The PDK used here is ASAP7 with modified .lib files: the timing, capacitance and power values were changed, while the .lef, .gds and wire RC files are unchanged. All results below are for the modified .lib, and differ from what the original PDK gives.

File: config.mk
export PLATFORM = asap7
export DESIGN_NAME = program_loader
export DESIGN_NICKNAME = d
export VERILOG_FILES = /design/src/rtl/program_loader.sv
export SDC_FILE = /design/constraint.sdc
export NUM_CORES = 1
export LEC_CHECK = 0
export ABC_AREA = 1
export BC_NLDM_LIB_FILES = /design/modified/asap7sc7p5t_AO_RVT_FF_nldm_211120.lib /design/modified/asap7sc7p5t_INVBUF_RVT_FF_nldm_220122.lib /design/modified/asap7sc7p5t_OA_RVT_FF_nldm_211120.lib /design/modified/asap7sc7p5t_SIMPLE_RVT_FF_nldm_211120.lib /design/modified/asap7sc7p5t_SEQ_RVT_FF_nldm_220123.lib
export BUFFER_PORTS_ARGS = -buffer_cell BUFx2_ASAP7_75t_R
export CAP_MARGIN = 10
export CORE_ASPECT_RATIO = 0.8
export CORE_UTILIZATION = 60
export CORNER = BC
export DETAILED_ROUTE_END_ITERATION = 7
export HOLD_SLACK_MARGIN = 12.0
export PLACE_DENSITY = 0.92
export SYNTH_ARGS = -nofsm -noshare
export SYNTH_HDL_FRONTEND = slang
export SYNTH_SLANG_ARGS = --single-unit
File: constraint.sdc
# times in ps, capacitances in fF
create_clock -name clk -period 150 [get_ports clk]
set_clock_uncertainty 5 [all_clocks]
set_input_delay 15 -clock clk [delete_from_list [all_inputs] [get_ports clk]]
set_output_delay 15 -clock clk [all_outputs]
set_load 1 [all_outputs]
File: src/rtl/program_loader.sv
// Program memory loader: parses an A5/count/words/checksum byte stream, writes the
// words from address 0, zero-fills the remainder and holds the CPU in reset meanwhile.
module program_loader #(
    parameter int ADDR_WIDTH = 6
) (
    input  logic                  clk,
    input  logic                  rst_n,
    input  logic [7:0]            byte_data,
    input  logic                  byte_valid,
    output logic                  byte_ready,
    output logic                  pm_we,
    output logic [ADDR_WIDTH-1:0] pm_addr,
    output logic [15:0]           pm_wdata,
    output logic                  cpu_hold,
    output logic                  done,
    output logic                  error
);
    localparam int SIZE = 1 << ADDR_WIDTH;
    localparam int AW   = ADDR_WIDTH + 1;

    typedef enum logic [2:0] {IDLE, COUNT, HI, LO, CHK, FILL, DONE, ERR} state_t;

    state_t        state;
    logic [AW-1:0] addr, cnt, addr_nxt;
    logic [7:0]    hi, acc;
    logic          xfer;

    assign xfer     = byte_valid && byte_ready;
    assign addr_nxt = addr + AW'(1);

    always_ff @(posedge clk) begin
        if (!rst_n) begin
            state      <= IDLE;
            byte_ready <= 1'b1;
            pm_we      <= 1'b0;
            pm_addr    <= '0;
            pm_wdata   <= '0;
            cpu_hold   <= 1'b0;
            done       <= 1'b0;
            error      <= 1'b0;
            addr       <= '0;
            cnt        <= '0;
            hi         <= '0;
            acc        <= '0;
        end else begin
            pm_we <= 1'b0;
            case (state)
                IDLE, DONE, ERR: begin
                    if (xfer && byte_data == 8'hA5) begin
                        state    <= COUNT;
                        cpu_hold <= 1'b1;
                        done     <= 1'b0;
                        error    <= 1'b0;
                        addr     <= '0;
                        acc      <= '0;
                    end
                end
                COUNT: begin
                    if (xfer) begin
                        if (byte_data == 8'h00 || int'(byte_data) > SIZE) begin
                            state <= ERR;
                            error <= 1'b1;
                        end else begin
                            cnt   <= AW'(byte_data);
                            state <= HI;
                        end
                    end
                end
                HI: begin
                    if (xfer) begin
                        hi    <= byte_data;
                        acc   <= acc ^ byte_data;
                        state <= LO;
                    end
                end
                LO: begin
                    if (xfer) begin
                        acc      <= acc ^ byte_data;
                        pm_we    <= 1'b1;
                        pm_addr  <= addr[ADDR_WIDTH-1:0];
                        pm_wdata <= {hi, byte_data};
                        addr     <= addr_nxt;
                        state    <= (addr_nxt == cnt) ? CHK : HI;
                    end
                end
                CHK: begin
                    if (xfer) begin
                        if (byte_data != acc) begin
                            state <= ERR;
                            error <= 1'b1;
                        end else if (addr == AW'(SIZE)) begin
                            state    <= DONE;
                            done     <= 1'b1;
                            cpu_hold <= 1'b0;
                        end else begin
                            // first fill write goes out together with the checksum accept
                            state      <= FILL;
                            byte_ready <= 1'b0;
                            pm_we      <= 1'b1;
                            pm_addr    <= addr[ADDR_WIDTH-1:0];
                            pm_wdata   <= '0;
                            addr       <= addr_nxt;
                        end
                    end
                end
                FILL: begin
                    if (addr == AW'(SIZE)) begin
                        state      <= DONE;
                        done       <= 1'b1;
                        cpu_hold   <= 1'b0;
                        byte_ready <= 1'b1;
                    end else begin
                        pm_we    <= 1'b1;
                        pm_addr  <= addr[ADDR_WIDTH-1:0];
                        pm_wdata <= '0;
                        addr     <= addr_nxt;
                    end
                end
                default: state <= IDLE;
            endcase
        end
    end
endmodule

File: asap7_excerpts/config.mk
# Excerpt of asap7/config.mk
# A value set with ?= is a default, which the design's own settings replace.
export DONT_USE_CELLS          = *x1p*_ASAP7* *xp*_ASAP7*
export DONT_USE_CELLS          += SDF* ICG*
export PLACE_DENSITY ?= 0.60
export MIN_ROUTING_LAYER       ?= M2
export MIN_CLK_ROUTING_LAYER   ?= M4
export MAX_ROUTING_LAYER       ?= M7
File: asap7_excerpts/tech.lef
# Excerpt of asap7/lef/asap7_tech_1x_201209.lef
LAYER M2
  TYPE ROUTING ;
  DIRECTION HORIZONTAL ;
  WIDTH 0.018 ;
  PITCH 0.045 0.036 ;
END M2
LAYER M3
  TYPE ROUTING ;
  DIRECTION VERTICAL ;
  PITCH 0.036 ;
  WIDTH 0.018 ;
END M3
LAYER M4
  TYPE ROUTING ;
  DIRECTION HORIZONTAL ;
  PITCH 0.048 ;
  WIDTH 0.024 ;
END M4
LAYER M5
  TYPE ROUTING ;
  DIRECTION VERTICAL ;
  PITCH 0.048 ;
  WIDTH 0.024 ;
END M5
LAYER M6
  TYPE ROUTING ;
  DIRECTION HORIZONTAL ;
  PITCH 0.064 ;
  WIDTH 0.032 ;
END M6
LAYER M7
  TYPE ROUTING ;
  DIRECTION VERTICAL ;
  PITCH 0.064 ;
  WIDTH 0.032 ;
  TYPE ROUTING ;
  DIRECTION VERTICAL ;
END M7
# Excerpt of asap7/lef/asap7sc7p5t_28_R_1x_220121a.lef
SITE asap7sc7p5t
  CLASS CORE ;
  SIZE 0.054 BY 0.270 ;
END asap7sc7p5t
File: asap7_excerpts/setRC.tcl
# Excerpt of asap7/setRC.tcl
# kohm/um and fF/um, for estimates until the routed wires are extracted.
set_layer_rc -layer M2 -resistance 4.62311E-02 -capacitance 1.84542E-01
set_layer_rc -layer M3 -resistance 3.63251E-02 -capacitance 1.53955E-01
set_layer_rc -layer M4 -resistance 2.03083E-02 -capacitance 1.89434E-01
set_layer_rc -layer M5 -resistance 1.93005E-02 -capacitance 1.71593E-01
set_layer_rc -layer M6 -resistance 1.18619E-02 -capacitance 1.76146E-01
set_layer_rc -layer M7 -resistance 1.25311E-02 -capacitance 1.47030E-01
set_wire_rc -signal -resistance 3.23151E-02 -capacitance 1.73323E-01
set_wire_rc -clock -resistance 5.13971E-02 -capacitance 1.44549E-01
File: asap7_excerpts/modified/cells.lib
/* modified .lib: these are not the original PDK's values */
/* Excerpt of the modified library that the flow read. It holds, for a selection of cell families,
   the type with the most total area after synthesis. It also covers part of the worst setup path
   after synthesis. Some of that path's arcs have their delay table, with only the index points near
   the path's slews and loads. Where several tables fit an arc's edges, the slowest sets its delay;
   tables that set no delay on this path are left out. Further tables are examples, with their first
   few index points only. All files have the units and conditions of the first. Everything else is
   left out. */
/* /design/modified/asap7sc7p5t_AO_RVT_FF_nldm_211120.lib (modified) */
library (asap7sc7p5t_AO_RVT_FF_nldm_211120) {
  delay_model : table_lookup;
  capacitive_load_unit (1,ff);
  leakage_power_unit : "1pW";
  time_unit : "1ps";
  voltage_unit : "1V";
  nom_voltage : 0.77;
  lu_table_template (delay_template_7x7_x1) {
    variable_1 : input_net_transition;
    variable_2 : total_output_net_capacitance;
  }
  cell (AOI21x1_ASAP7_75t_R) {
    area : 0.11664;
    leakage_power () {
      value : 79.1767;
    }
    pin (Y) {
      direction : output;
      function : "(!A1 * !B) + (!A2 * !B)";
      timing () {
        related_pin : "A2";
        timing_sense : negative_unate;
        timing_type : combinational;
        cell_rise (delay_template_7x7_x1) {
          index_1 ("5, 10, 20");
          index_2 ("0.36, 0.72, 1.44");
          values ( \
            "5.09666, 5.83348, 7.26721", \
            "5.97947, 6.7571, 8.21036", \
            "7.2341, 8.15006, 9.82913" \
          );
        }
      }
    }
    pin (A1) {
      direction : input;
      capacitance : 1.23979;
    }
    pin (A2) {
      direction : input;
      capacitance : 1.08977;
    }
    pin (B) {
      direction : input;
      capacitance : 1.24162;
    }
  }
}
/* /design/modified/asap7sc7p5t_INVBUF_RVT_FF_nldm_220122.lib (modified) */
library (asap7sc7p5t_INVBUF_RVT_FF_nldm_211120) {
  lu_table_template (delay_template_7x7_x1) {
    variable_1 : input_net_transition;
    variable_2 : total_output_net_capacitance;
  }
  power_lut_template (power_template_7x7_x1) {
    variable_1 : input_transition_time;
    variable_2 : total_output_net_capacitance;
  }
  cell (BUFx6f_ASAP7_75t_R) {
    area : 0.1458;
    leakage_power () {
      value : 151.339;
    }
    pin (Y) {
      direction : output;
      function : "A";
      timing () {
        related_pin : "A";
        timing_sense : positive_unate;
        timing_type : combinational;
        cell_rise (delay_template_7x7_x1) {
          index_1 ("5, 10");
          index_2 ("2.88, 5.76");
          values ( \
            "6.93135, 7.98455", \
            "7.90822, 8.95609" \
          );
        }
      }
    }
    pin (A) {
      direction : input;
      capacitance : 1.45314;
    }
  }
  cell (INVx1_ASAP7_75t_R) {
    area : 0.04374;
    leakage_power () {
      value : 20.8744;
    }
    pin (Y) {
      direction : output;
      function : "!A";
      internal_power () {
        related_pin : "A";
        rise_power (power_template_7x7_x1) {
          index_1 ("5, 10, 20");
          index_2 ("0.72, 1.44");
          values ( \
            "0.151431, 0.15596", \
            "0.145802, 0.148527", \
            "0.147768, 0.148833" \
          );
        }
      }
    }
    pin (A) {
      direction : input;
      capacitance : 0.786273;
    }
  }
  cell (INVx2_ASAP7_75t_R) {
    area : 0.05832;
    pin (Y) {
      direction : output;
      function : "!A";
      timing () {
        related_pin : "A";
        timing_sense : negative_unate;
        timing_type : combinational;
        cell_rise (delay_template_7x7_x1) {
          index_1 ("10, 20, 40");
          index_2 ("2.88, 5.76");
          values ( \
            "4.43522, 6.41181", \
            "5.85671, 8.23623", \
            "7.77457, 11.0033" \
          );
        }
      }
    }
    pin (A) {
      direction : input;
      capacitance : 1.51852;
    }
  }
}
/* /design/modified/asap7sc7p5t_OA_RVT_FF_nldm_211120.lib (modified) */
library (asap7sc7p5t_OA_RVT_FF_nldm_211120) {
  lu_table_template (delay_template_7x7_x1) {
    variable_1 : input_net_transition;
    variable_2 : total_output_net_capacitance;
  }
  cell (OAI21x1_ASAP7_75t_R) {
    area : 0.11664;
    leakage_power () {
      value : 90.6589;
    }
    pin (Y) {
      direction : output;
      function : "(!A1 * !A2) + (!B)";
      timing () {
        related_pin : "B";
        timing_sense : negative_unate;
        timing_type : combinational;
        when : "(!A1 * A2)";
        cell_fall (delay_template_7x7_x1) {
          index_1 ("5, 10");
          index_2 ("1.44, 2.88, 5.76, 11.52");
          values ( \
            "5.96095, 8.1684, 12.5383, 21.167", \
            "7.02544, 9.22328, 13.6229, 22.2563" \
          );
        }
      }
    }
    pin (A1) {
      direction : input;
      capacitance : 1.12768;
    }
    pin (A2) {
      direction : input;
      capacitance : 0.981817;
    }
    pin (B) {
      direction : input;
      capacitance : 1.25479;
    }
  }
}
/* /design/modified/asap7sc7p5t_SIMPLE_RVT_FF_nldm_211120.lib (modified) */
library (asap7sc7p5t_SIMPLE_RVT_FF_nldm_250407) {
  lu_table_template (delay_template_7x7) {
    variable_1 : input_net_transition;
    variable_2 : total_output_net_capacitance;
  }
  power_lut_template (power_template_7x7) {
    variable_1 : input_transition_time;
    variable_2 : total_output_net_capacitance;
  }
  cell (AND2x2_ASAP7_75t_R) {
    area : 0.08748;
    cell_leakage_power : 98.7007;
    leakage_power () {
      value : 98.7007;
    }
    pin (Y) {
      direction : output;
      function : "(A * B)";
    }
    pin (A) {
      direction : input;
      capacitance : 0.52594;
    }
    pin (B) {
      direction : input;
      capacitance : 0.53662;
    }
  }
  cell (AND2x4_ASAP7_75t_R) {
    area : 0.1458;
    pin (Y) {
      direction : output;
      function : "(A * B)";
      timing () {
        related_pin : "A";
        timing_sense : positive_unate;
        timing_type : combinational;
        cell_rise (delay_template_7x7) {
          index_1 ("5, 10, 20");
          index_2 ("2.88, 5.76, 11.52");
          values ( \
            "11.1857, 13.1595, 16.5665", \
            "11.9557, 13.9299, 17.3384", \
            "13.3, 15.2858, 18.7189" \
          );
        }
      }
    }
    pin (A) {
      direction : input;
      capacitance : 1.04931;
    }
    pin (B) {
      direction : input;
      capacitance : 1.01119;
    }
  }
  cell (NAND2x2_ASAP7_75t_R) {
    area : 0.1458;
    pin (Y) {
      direction : output;
      function : "(!A) + (!B)";
      timing () {
        related_pin : "B";
        timing_sense : negative_unate;
        timing_type : combinational;
        cell_rise (delay_template_7x7) {
          index_1 ("5, 10, 20");
          index_2 ("2.88, 5.76, 11.52");
          values ( \
            "5.06549, 7.45986, 12.1007", \
            "6.02514, 8.4309, 13.1027", \
            "7.77888, 10.4508, 15.138" \
          );
        }
      }
    }
    pin (A) {
      direction : input;
      capacitance : 1.78423;
    }
    pin (B) {
      direction : input;
      capacitance : 1.8885;
    }
  }
  cell (NAND3x1_ASAP7_75t_R) {
    area : 0.16038;
    cell_leakage_power : 92.7886;
    leakage_power () {
      value : 92.7886;
    }
    pin (Y) {
      direction : output;
      function : "(!A) + (!B) + (!C)";
      internal_power () {
        related_pin : "C";
        rise_power (power_template_7x7) {
          index_1 ("5, 10");
          index_2 ("0.72, 1.44, 2.88");
          values ( \
            "1.15469, 1.15691, 1.15819", \
            "1.13634, 1.13841, 1.14346" \
          );
        }
      }
    }
    pin (A) {
      direction : input;
      capacitance : 1.20758;
    }
    pin (B) {
      direction : input;
      capacitance : 1.17467;
    }
    pin (C) {
      direction : input;
      capacitance : 1.1334;
    }
  }
  cell (NOR2x1_ASAP7_75t_R) {
    area : 0.08748;
    cell_leakage_power : 48.6253;
    leakage_power () {
      value : 48.6253;
    }
    pin (Y) {
      direction : output;
      function : "(!A * !B)";
      timing () {
        related_pin : "A";
        timing_sense : negative_unate;
        timing_type : combinational;
        cell_fall (delay_template_7x7) {
          index_1 ("20, 40");
          index_2 ("2.88, 5.76");
          values ( \
            "11.8187, 16.5953", \
            "15.2926, 20.9772" \
          );
        }
      }
    }
    pin (A) {
      direction : input;
      capacitance : 1.12212;
    }
    pin (B) {
      direction : input;
      capacitance : 1.13732;
    }
  }
  cell (OR2x2_ASAP7_75t_R) {
    area : 0.08748;
    cell_leakage_power : 104.663;
    leakage_power () {
      value : 104.663;
    }
    pin (Y) {
      direction : output;
      function : "(A) + (B)";
      timing () {
        related_pin : "A";
        timing_sense : positive_unate;
        timing_type : combinational;
        cell_rise (delay_template_7x7) {
          index_1 ("5, 10");
          index_2 ("1.44, 2.88, 5.76");
          values ( \
            "10.8556, 12.6456, 15.8012", \
            "12.0417, 13.8271, 16.9886" \
          );
        }
      }
    }
    pin (A) {
      direction : input;
      capacitance : 0.470778;
    }
    pin (B) {
      direction : input;
      capacitance : 0.469074;
    }
  }
  cell (XOR2x2_ASAP7_75t_R) {
    area : 0.16038;
    cell_leakage_power : 88.3232;
    leakage_power () {
      value : 88.3232;
    }
    pin (Y) {
      direction : output;
      function : "(A * !B) + (!A * B)";
      timing () {
        related_pin : "A";
        timing_sense : non_unate;
        timing_type : combinational;
        cell_rise (delay_template_7x7) {
          index_1 ("5, 10, 20");
          index_2 ("1.44, 2.88, 5.76");
          values ( \
            "11.7355, 13.0488, 15.2846", \
            "12.4809, 13.7964, 16.0317", \
            "13.7774, 15.0939, 17.3307" \
          );
        }
      }
    }
    pin (A) {
      direction : input;
      capacitance : 1.00578;
    }
    pin (B) {
      direction : input;
      capacitance : 1.09256;
    }
  }
}
/* /design/modified/asap7sc7p5t_SEQ_RVT_FF_nldm_220123.lib (modified) */
library (asap7sc7p5t_SEQ_RVT_FF_nldm_220123) {
  lu_table_template (delay_template_7x7) {
    variable_1 : input_net_transition;
    variable_2 : total_output_net_capacitance;
  }
  power_lut_template (passive_power_template_7x1) {
    variable_1 : input_transition_time;
  }
  cell (DFFHQNx1_ASAP7_75t_R) {
    area : 0.2916;
    leakage_power () {
      value : 180.838;
    }
    pin (QN) {
      direction : output;
      function : "IQN";
      timing () {
        related_pin : "CLK";
        timing_sense : non_unate;
        timing_type : rising_edge;
        cell_rise (delay_template_7x7) {
          index_1 ("5, 10, 20");
          index_2 ("2.88, 5.76");
          values ( \
            "31.4743, 38.2206", \
            "32.6134, 39.3749", \
            "34.5363, 41.2837" \
          );
        }
      }
    }
    pin (CLK) {
      direction : input;
      capacitance : 0.52201;
      internal_power () {
        when : "(!D * !QN)";
        fall_power (passive_power_template_7x1) {
          index_1 ("5, 10, 20");
          values ( \
            "1.02191, 1.01366, 1.00632" \
          );
        }
      }
    }
    pin (D) {
      direction : input;
      capacitance : 0.62135;
    }
    ff (IQN,IQNN) {
      clocked_on : "CLK";
      next_state : "!D";
    }
  }
}
(results with the modified .lib)
* The excerpt's cells in the synthesized netlist *
cells by type
  library cell      count  area of all instances (um^2)
  DFFHQNx1          60     17.496
  NAND3x1           41     6.576
  INVx1             83     3.630
  OAI21x1           28     3.266
  XOR2x2            19     3.047
  AOI21x1           20     2.333
  NOR2x1            17     1.487
  NAND2x2           10     1.458
  AND2x2            15     1.312
  BUFx6f            5      0.729
  INVx2             6      0.350
  OR2x2             3      0.262
  AND2x4            1      0.146
  other types (20)  136    13.866
  total             444    55.958

* Worst setup path after synthesis, arc by arc *
OpenSTA, ideal clock, no wires.

launch
  path type = register -> register
  launch clock arrival = 0.0 ps

arcs
  library cell  timing arc  transitions   input slew (ps)  load (fF)  cell delay (ps)  output arrival (ps)
  DFFHQNx1      CLK -> QN   rise -> rise  0.0              4.31       33.7             33.7
  NOR2x1        A -> Y      rise -> fall  25.1             4.58       15.6             49.3
  INVx2         A -> Y      fall -> rise  20.7             4.23       7.0              56.4
  AND2x4        A -> Y      rise -> rise  8.9              4.93       13.2             69.6
  OAI21x1       B -> Y      rise -> fall  8.9              3.58       10.1             79.6
  NAND2x1       B -> Y      fall -> rise  15.3             1.87       7.6              87.3
  INVx1         A -> Y      rise -> fall  9.7              1.89       4.6              91.9
  NAND2x2       B -> Y      fall -> rise  6.0              2.89       5.3              97.2
  INVx1         A -> Y      rise -> fall  8.5              1.89       4.4              101.6
  NAND2x2       B -> Y      fall -> rise  5.9              6.42       8.2              109.8
  NAND2x1       B -> Y      rise -> fall  14.9             1.09       4.8              114.5
  AOI21x1       A2 -> Y     fall -> rise  6.0              0.62       5.8              120.4

at the end point
  arrival time = 120.4 ps
  required time = 133.6 ps
  path slack = 13.2 ps

(results with the modified .lib)
==> impl_metrics.csv <==
group,metric,value,unit
global_route,global_route.overflow_total,0,
critical_path,start_kind,"flop",
critical_path,critPathArrivalTime,156,ps
synth,post_synth_inst_count,444,
critical_path,critPathCaptureType,"flop",
power_and_ir_drop,leakage,37.5,nW
routing,postRouteAntennaNets,0,
critical_path,criticalPathCategory,"reg2reg",
hold_path,hold_path_startpoint,"rst_n",
power_and_ir_drop,worst_ir_drop_vdd,23.3,mV
place,placed_area,59.9,µm²
synth,post_synth_instance_area,56.0,µm²
die,placement_rows,31,
routing,detail_route.first_pass.iterations,3,
place,dp.final_hpwl,789,µm
synth,yosys.area.top_type,"DFFHQNx1_ASAP7_75t_R",
critical_path,critical_path.reg2reg.endpoint,"addr[1]$_SDFFE_PN0P_",
timing,tightest_slew,56.6,ps
run,drv_cap,0,
global_route,largest_net_degree_at_the_start_of_global_routing,30,
critical_path,worstPathRequired,166,ps
routing,drt_wl_total,1.09,mm
timing,rsz0062_at_grt,"no",
die,dieHeight,10.6,µm
critical_path,worst_r2r_path_depth,11,
global_route,first_global_vias,3684,
critical_path,crit_path_max_fanout,7,
timing,hold_violations,0,
synth,syn-num-nets,455,
clock_tree,ctsHtreeMaxLevel,3,
timing,period_needed,140,ps
timing,final-setup-viol-count,0,
hold_path,holdPathStages,4,
clock_tree,ctsRootBufferMaster,"BUFx4_ASAP7_75t_R",
final_layout,drive_above_1_share,32.8,%
timing,maxSlewHeadroom,82.3,%
power_and_ir_drop,totalPowerFinal,3.26,mW
clock_tree,clock_insertion_delay_at_the_later_pin_of_the_skew_report,29,ps
hold_path,worst_hold_path.endpoint,"state[2]$_SDFFE_PN0P_",
final_layout,final_util,71.2,%
place,routabilityCongestion,0.588,
routing,vias_per_cell,6.51,
routing,dr_total_vias,3782,
clock_tree,cts_resized,0,
timing,post-route-period-util,93.5,%
final_layout,num-nets-final,525,
die,die-area,136,µm²
critical_path,r2r-start,"state[2]$_SDFFE_PN0P_",
place,post-place-cells,540,
place,placement.io_buffers,37,
clock_tree,max-clock-path-buffers,2,
die,core_region_area,89.9,µm²
synth,area_share_of_the_largest_cell_type_after_synthesis,31.3,%
clock_tree,tritoncts_clock_tree,"built",
routing,drt_drc_violations_left,0,
timing,max_freq,7130,MHz
clock_tree,cts.repair_timing.setup_buffer_count,0,
synth,post_synth_main_area_contributors,"DFFHQNx1_ASAP7_75t_R, NAND3x1_ASAP7_75t_R, NAND2x1_ASAP7_75t_R",
global_route,grt_first_pass_wirelength,1.77,mm
final_layout,stdcell_count,581,
synth,seq_area_frac_synth,31.3,%
final_layout,stdcell_area,64.0,µm²
synth,ys_ff_latch,60,
synth,synthesis.area_per_instance,0.126,µm²
die,floorplan.initialDensity,62.2,%
final_layout,area_growth_syn_to_layout,14.4,%
final_layout,insertedDiodeCount,0,
synth,yosysWarningCount,1,
routing,first_iter_violations,65,
clock_tree,clk_pin_slew,10,ps
critical_path,r2r_setup_slack,10,ps
synth,post_synth_num_cell_types,33,
power_and_ir_drop,power_dens_cells,50800,mW/mm²
outcome,outcome,"complete, no violations",
timing,finalSetupTns,0,ps
routing,route.detailed.wl_per_inst,1.87,µm
clock_tree,cts_made_buffers,9,
global_route,globalRouteTotalUtil,10.3,%
final_layout,most_common_library_cell_in_the_layout_ignoring_fill_and_taps,"INVx1_ASAP7_75t_R",
clock_tree,clock_sink_count,60,
die,fp.dieW,12.8,µm
timing,slew_violations,0,
die,io_pins,38,
final_layout,commonest_non_fill_non_tap_cells_in_the_layout,"INVx1_ASAP7_75t_R, BUFx2_ASAP7_75t_R, DFFHQNx1_ASAP7_75t_R, NAND2x1_ASAP7_75t_R, NAND3x1_ASAP7_75t_R",
hold_path,worst_hold_path_type,"in2reg",
cell usage after synthesis:
cell / n
BUFx4_ASAP7_75t_R: 1
NOR3x2_ASAP7_75t_R: 2
INVx4_ASAP7_75t_R: 1
AND2x2_ASAP7_75t_R: 15
OR3x1_ASAP7_75t_R: 1
AO21x1_ASAP7_75t_R: 18
AOI21x1_ASAP7_75t_R: 20
BUFx3_ASAP7_75t_R: 3
NOR3x1_ASAP7_75t_R: 1
OA211x2_ASAP7_75t_R: 8
OAI21x1_ASAP7_75t_R: 28
OR2x2_ASAP7_75t_R: 3
BUFx2_ASAP7_75t_R: 9
AND2x4_ASAP7_75t_R: 1
BUFx4f_ASAP7_75t_R: 2
NAND2x1_ASAP7_75t_R: 59
DFFHQNx1_ASAP7_75t_R: 60
OAI22x1_ASAP7_75t_R: 8
BUFx6f_ASAP7_75t_R: 5
AND3x1_ASAP7_75t_R: 11
NOR2x1_ASAP7_75t_R: 17
INVx1_ASAP7_75t_R: 83
OR4x1_ASAP7_75t_R: 1
NAND2x2_ASAP7_75t_R: 10
XNOR2x2_ASAP7_75t_R: 4
OR5x1_ASAP7_75t_R: 1
XOR2x2_ASAP7_75t_R: 19
NOR2x2_ASAP7_75t_R: 3
NAND3x1_ASAP7_75t_R: 41
AO31x2_ASAP7_75t_R: 1
BUFx12f_ASAP7_75t_R: 1
OA21x2_ASAP7_75t_R: 1
INVx2_ASAP7_75t_R: 6
worst max path at each step:
stage	start	endpoint	slack [ps]	cells after the start
3_5_place_dp	state[2]$_SDFFE_PN0P_	addr[4]$_SDFFE_PN0P_	11	11
3_3_place_gp	addr[4]$_SDFFE_PN0P_	pm_wdata[10]$_SDFFE_PN0P_	12	11
5_1_grt	state[2]$_SDFFE_PN0P_	addr[1]$_SDFFE_PN0P_	4	11
4_1_cts	state[2]$_SDFFE_PN0P_	addr[1]$_SDFFE_PN0P_	12	11
2_1_floorplan	state[2]$_SDFFE_PN0P_	addr[0]$_SDFFE_PN0P_	13	11
6_report	state[2]$_SDFFE_PN0P_	addr[1]$_SDFFE_PN0P_	10	11
flip-flops by register name, indices dropped and copies added, names as in the netlist:
| name | cells |
|---|---|
| pm_wdata | 16 |
| acc | 8 |
| hi | 8 |
| addr | 7 |
| cnt | 7 |
| pm_addr | 6 |
| state | 3 |
| byte_ready | 1 |
| cpu_hold | 1 |
| done | 1 |
| error | 1 |
| pm_we | 1 |
logic make-up (layout without fill, tap and decap cells):
kind of cell / Yosys count / in the layout / share of synthesized area (%)
DFF: 60 / 60 / 31.3
xor gates and xnor gates: 23 / 23 / 6.59
buffers and inverters: 111 / 186 / 11.3
and+or+nand+nor: 166 / 166 / 33.7
AOI/OAI and AO/OA: 84 / 84 / 17.2
what timing repair did:
| item | 4_1_cts | 5_1_grt |
|---|---|---|
| hold buffers | 25 | 0 |
| endpoints found under the hold margin | 27 | 0 |
| endpoints found under the setup margin | 0 | 0 |
per-stage QoR:
step | worst slack, ps | hold WS, ps
6_report | 9.80 | 12.8
4_1_cts | 11.7 | 12.2
3_5_place_dp | 11.0 | 19.8
5_1_grt | 4.00 | 12.1
3_3_place_gp | 11.9 | 19.9
2_1_floorplan | 13.2 | 12.6
critical path, cell delays in order, from the launching register on:
cell                  delay (ps)
DFFHQNx1_ASAP7_75t_R          37
NOR2x1_ASAP7_75t_R            13
INVx2_ASAP7_75t_R              7
AND2x4_ASAP7_75t_R            14
OAI21x1_ASAP7_75t_R           11
NAND2x1_ASAP7_75t_R            8
INVx1_ASAP7_75t_R              5
NAND2x2_ASAP7_75t_R            5
INVx1_ASAP7_75t_R              5
NAND2x2_ASAP7_75t_R            9
NAND2x1_ASAP7_75t_R            6
AOI21x1_ASAP7_75t_R            6
per-layer routing:
metal  GRT usage [%]  routed length, µm  share of wire (%)
M2              23.8                386                 35
M3              20.3                524                 48
M4              3.52                157                 14
M5              2.32                 19                1.7
M6                 0                  0                  0
M7                 0                  0                  0
layout make-up:
cell class / instances / area [µm²]
Multi-Input combinational cell: 273 / 32.1
Fill cell: 413 / 25.9
Sequential cell: 60 / 17.5
Timing Repair Buffer: 80 / 6.21
Inverter: 90 / 4.07
Clock buffer: 14 / 2.13
Tap cell: 62 / 1.81
Clock inverter: 2 / 0.160
power by group:
part / switching (mW) / internal, mW / total (mW) / leakage, nW
Clock: 0.256 / 0.564 / 0.820 / 1.15
Sequential: 0.0497 / 1.01 / 1.06 / 11.8
Combinational: 0.827 / 0.547 / 1.37 / 24.5
Power figures use the tool's default switching activity.
